## config.mk

```make
export PLATFORM = ihp-sg13g2
export DESIGN_NAME = execute_stage
export DESIGN_NICKNAME = d
export VERILOG_FILES = /design/src/rtl/execute_stage.sv
export SDC_FILE = /design/constraint.sdc
export NUM_CORES = 2
export LEC_CHECK = 0
export ABC_AREA = 1
export BUFFER_PORTS_ARGS = -buffer_cell sg13g2_buf_4
export CAP_MARGIN = 40
export CORE_MARGIN = 20
export CORE_UTILIZATION = 55
export DETAILED_ROUTE_END_ITERATION = 6
export GPL_TIMING_DRIVEN = 0
export PLACE_DENSITY = 0.75
export SETUP_SLACK_MARGIN = 0.2
export SYNTH_ARGS = -nofsm -noshare
export SYNTH_HDL_FRONTEND = slang
export SYNTH_SLANG_ARGS = --single-unit
```

## constraint.sdc

```tcl
create_clock -name clk -period 8.2 [get_ports clk]
set_input_delay 1.23 -clock clk [delete_from_list [all_inputs] [get_ports clk]]
set_output_delay 1.23 -clock clk [all_outputs]
set_load 0.05 [all_outputs]
```

## src/rtl/execute_stage.sv

```systemverilog
// execute_stage: RSA ASIP execute stage with single-cycle ALU and multi-cycle interleaved a*b mod m
// Ports: clk/reset (sync, active-high); in_valid/in_ready upstream handshake; op, src_a, src_b, src_m operands;
// write_data_in, mem_write_in, dst_in sideband; out_valid, result, write_data, mem_write, dst_out, err registered outputs.
module execute_stage #(
    parameter int N = 32
) (
    input  logic         clk,
    input  logic         reset,
    input  logic         in_valid,
    output logic         in_ready,
    input  logic [2:0]   op,
    input  logic [N-1:0] src_a,
    input  logic [N-1:0] src_b,
    input  logic [N-1:0] src_m,
    input  logic [N-1:0] write_data_in,
    input  logic         mem_write_in,
    input  logic [3:0]   dst_in,
    output logic         out_valid,
    output logic [N-1:0] result,
    output logic [N-1:0] write_data,
    output logic         mem_write,
    output logic [3:0]   dst_out,
    output logic         err
);
    localparam int IW = $clog2(N);
    typedef enum logic {IDLE, MODMUL} state_t;
    state_t          r_state, w_next;
    logic [N-1:0]    r_a, r_b, r_m, r_wd;
    logic [N+1:0]    r_p;
    logic [IW-1:0]   r_i;
    logic            r_mw;
    logic [3:0]      r_dst;
    logic            w_accept, w_mm_ok, w_start, w_done, w_alu_err;
    logic [N-1:0]    w_alu;
    logic [N+1:0]    w_m, w_t0, w_t1, w_t2, w_t3;
    // m = 0 fails automatically since nothing is unsigned-less-than zero
    assign w_mm_ok   = (src_a < src_m) && (src_b < src_m);
    assign w_accept  = in_valid && in_ready;
    assign w_start   = w_accept && op == 3'b110 && w_mm_ok;
    assign w_alu_err = op == 3'b111 || (op == 3'b110 && !w_mm_ok);
    assign w_done    = r_state == MODMUL && r_i == '0;
    // MODMUL and reserved ops yield 0 here; the violating-MODMUL path reports that 0 with err
    always_comb begin
        w_alu = op == 3'b000 ? src_a + src_b :
                op == 3'b001 ? src_a - src_b :
                op == 3'b010 ? src_a & src_b :
                op == 3'b011 ? src_a | src_b :
                op == 3'b100 ? src_a ^ src_b :
                op == 3'b101 ? src_a * src_b : '0;
    end
    // One interleaved step: P stays below M, so each conditional subtract fires at most once
    always_comb begin
        w_m  = {2'b00, r_m};
        w_t0 = r_p << 1;
        w_t1 = w_t0 >= w_m ? w_t0 - w_m : w_t0;
        w_t2 = w_t1 + (r_b[r_i] ? {2'b00, r_a} : '0);
        w_t3 = w_t2 >= w_m ? w_t2 - w_m : w_t2;
    end
    always_ff @(posedge clk) begin
        if (reset) r_state <= IDLE;
        else       r_state <= w_next;
    end
    always_comb begin
        w_next = r_state == IDLE ? (w_start ? MODMUL : IDLE) : (w_done ? IDLE : MODMUL);
    end
    always_comb begin
        in_ready = r_state == IDLE;
    end
    always_ff @(posedge clk) begin
        if (reset) begin
            out_valid  <= 1'b0;
            result     <= '0;
            write_data <= '0;
            mem_write  <= 1'b0;
            dst_out    <= '0;
            err        <= 1'b0;
            r_a        <= '0;
            r_b        <= '0;
            r_m        <= '0;
            r_p        <= '0;
            r_i        <= '0;
            r_wd       <= '0;
            r_mw       <= 1'b0;
            r_dst      <= '0;
        end else begin
            out_valid <= 1'b0;
            mem_write <= 1'b0;
            if (w_accept && !w_start) begin
                out_valid  <= 1'b1;
                result     <= w_alu;
                err        <= w_alu_err;
                write_data <= write_data_in;
                mem_write  <= mem_write_in;
                dst_out    <= dst_in;
            end
            if (w_start) begin
                r_a   <= src_a;
                r_b   <= src_b;
                r_m   <= src_m;
                r_p   <= '0;
                r_i   <= IW'(N - 1);
                r_wd  <= write_data_in;
                r_mw  <= mem_write_in;
                r_dst <= dst_in;
            end
            if (r_state == MODMUL) begin
                r_p <= w_t3;
                r_i <= r_i - 1'b1;
                if (w_done) begin
                    out_valid  <= 1'b1;
                    result     <= w_t3[N-1:0];
                    err        <= 1'b0;
                    write_data <= r_wd;
                    mem_write  <= r_mw;
                    dst_out    <= r_dst;
                end
            end
        end
    end
endmodule

```

==> reports/metrics.yaml <==
status:
  status: "finished, final reports clean"
routing:
  vias: 42000
  ant_nets: 0
  wl_metal2_um: 88210
  drc: 0
  wl_metal3_um: 83020
  drt-initial-drc-count: 3223
  drtPass1Iterations: 5
  wl_metal4_um: 21720
  wl_um: 193600
  wl_per_cell_um: 28.18
  avgViaCountPerCell: 6.114
logic_synthesis:
  yosysWarnings: 1
  syn_inst: 6209
  synth_top_area_share_pct: 17.89
  yosysSeqAreaShare_pct: 17.89
  synthDistinctLibCells: 35
  ys_ff_latch: 243
  yosys-top-cells-area: "dfrbpq_1, nand2_1, xor2_1, xnor2_1, a21oi_1"
  syn_area_um2: 66550
  synth.avg_cell_area_um2: 10.72
  yosysTopAreaCell: "dfrbpq_1"
final_layout:
  nets: 7009
  drive_above_1_share_pct: 5.255
  diodes: 0
  n_fill_cell: 6933
  mostFrequentLayoutCell: "nand2_1"
  layoutNonFillerInstCount: 6870
  layout_common_cells: "nand2_1, inv_1, a21oi_1, nor2_1, buf_1"
  area.growth.synth_to_final_pct: 11.14
grt:
  grt_usage_pct: 16.36
  grt_pass1_vias: 39000
  grt_antenna_before_repair: 1
  grt_max_degree: 9
  grt-ovfl-total: 0
  grt_pass1_wl_um: 282800
sta:
  hold_viol_final: 0
  drv_fanout: 0
  max_clock_freq_ghz: 0.1373
  clock_skew_ns: 0.01730
  setup_ws_ns: 0.9187
  maxSlewHeadroom_pct: 79.30
  period_needed_ns: 7.281
  fin_setup_tns_ns: 0
  rsz0062_at_grt: "no"
  finalSetupViolCount: 0
  period_share_pct: 88.80
  slew_viol_final: 0
  tightest_slew_ns: 0.5190
worst_hold_path:
  hold_end: "write_data[20]"
  min_path_type: "register to register"
  hold_path_startpoint: "write_data[20]"
  min_path_cells: 2
worst_setup_path:
  rr_worst_depth: 80
  start_kind: "primary input"
  critPathKind: "primary input to register"
  reg2reg_slack_ns: 1.02
  crit_slowest_cell: "o21ai_1"
  worstPathRequired_ns: 8.35
  critPathCaptureType: "register"
  r2r-start: "r_m[1]"
  r2r_end: "result[13]"
  worstPathArrival_ns: 7.43
  timing.critical_path.mode_cell: "nand2_1"
  critical-path-max-stage-delay_ns: 0.22
  critPathMaxFanout: 8
clocking:
  cts_hold_buf: 0
  clock-root-buffer: "buf_16"
  postCtsSetupBuffers: 0
  clock_path_buffers: 3
  h-tree-depth: 3
  clkSlewWorstSetupHoldPaths_ns: 0.02
  clkSinkCount: 243
  cts_made_buffers: 40
  cts_tree: "done"
  cts_resized: 0
  clk_latency_ns: 0.28
placed_design:
  port_buffers: 140
  post-dp-hpwl_um: 168000
  dpl_worst_slack_ns: 0.7889
  placedCellCount: 6828
  place.gp.congestion: 0.5791
floorplanning:
  core_area_um2: 119500
  die_area_um2: 150400
  die_h_um: 387.8
  taps: 0
  rows: 91
  ioPinCount: 211
  initial_core_util_pct: 55.67
  die_x_um: 387.8
run:
  cap_viol_max_count: 0
-- layout make-up --
cell class                      count  area [um^2]  share of cell area [%]
Buffer                            373         3137                   4.242
Clock buffer                       42         1905                   2.576
Inverter                          715         3921                   5.301
Multi-Input combinational cell   4877        47580                   64.33
Sequential cell                   243        11900                   16.10
Tie cell                          243         1764                   2.385
Timing Repair Buffer              377         3752                   5.073
-- flip-flops by register name, summed over array words and instances (netlist names) --
name / count
r_i: 5
r_m: 32
mem_write: 1
result: 32
r_a: 32
r_mw: 1
err: 1
r_state: 1
r_b: 32
dst_out: 4
out_valid: 1
r_wd: 32
r_dst: 4
write_data: 32
r_p: 33
-- synth_stat cells, drive strengths merged --
cell type / count
a22oi: 130
and3: 1
xor2: 499
or2: 16
nand2b: 237
nor3: 34
inv: 715
nor4: 7
nand2: 1220
xnor2: 477
nand3: 224
nor2b: 149
a221oi: 25
nand3b: 17
o21ai: 395
buf: 373
nor2: 560
a21o: 80
a21oi: 680
and2: 85
tiehi: 1
dfrbpq: 243
nand4: 41
-- critical path: cells and delay by family --
kind                   cells  cell delay (ns)
AND/OR/NAND/NOR           32             2.59
AO/OA/AOI/OAI              9             1.15
XOR/XNOR                  10             1.48
buffers and inverters     11             0.92
-- metrics by stage --
| step | instance area, um^2 | utilization, % | hold slack, ns |
|---|---|---|---|
| global route | 73960 | 61.87 | 0.3218 |
| floorplan | 68300 | - | 0.2692 |
| CTS | 73960 | 61.87 | 0.3063 |
| global placement | 70340 | 58.84 | 0.2961 |
| finish | 73960 | 61.87 | 0.3055 |
| detailed placement | 72060 | 60.28 | 0.2986 |
-- per-layer routing --
layer   track usage (%)  share of wire [%]  vias up
Metal5          0.07261               0.35        -
Metal3            25.68                 43     2136
Metal4            3.081                 11       74
Metal2            38.09                 46    18870
Metal1                -                  -    20930
-- cell families after synthesis --
logic type	after synthesis	share of synthesized area, %
AOI/OAI and AO/OA	1310	18.86
xor gates and xnor gates	976	21.29
buffers and inverters	1088	10.61
DFF	243	17.89
other	1	0.01091
and+or+nand+nor	2591	31.34
-- how the worst max path moves through the flow --
stage	slack, ns	cells past startpoint	startpoint	to
CTS	1.08	79	r_p[0]	result[6]
detailed placement	0.79	62	src_b[3]	result[31]
finish	0.92	62	src_b[3]	result[31]
floorplan	2.26	59	src_a[4]	result[31]
global placement	1.19	55	src_a[8]	result[30]
global route	0.31	56	src_a[6]	result[31]
Power is left out: the tool's default activity adds up to more than one toggle a clock period on the data nets, which glitch-free logic cannot reach.
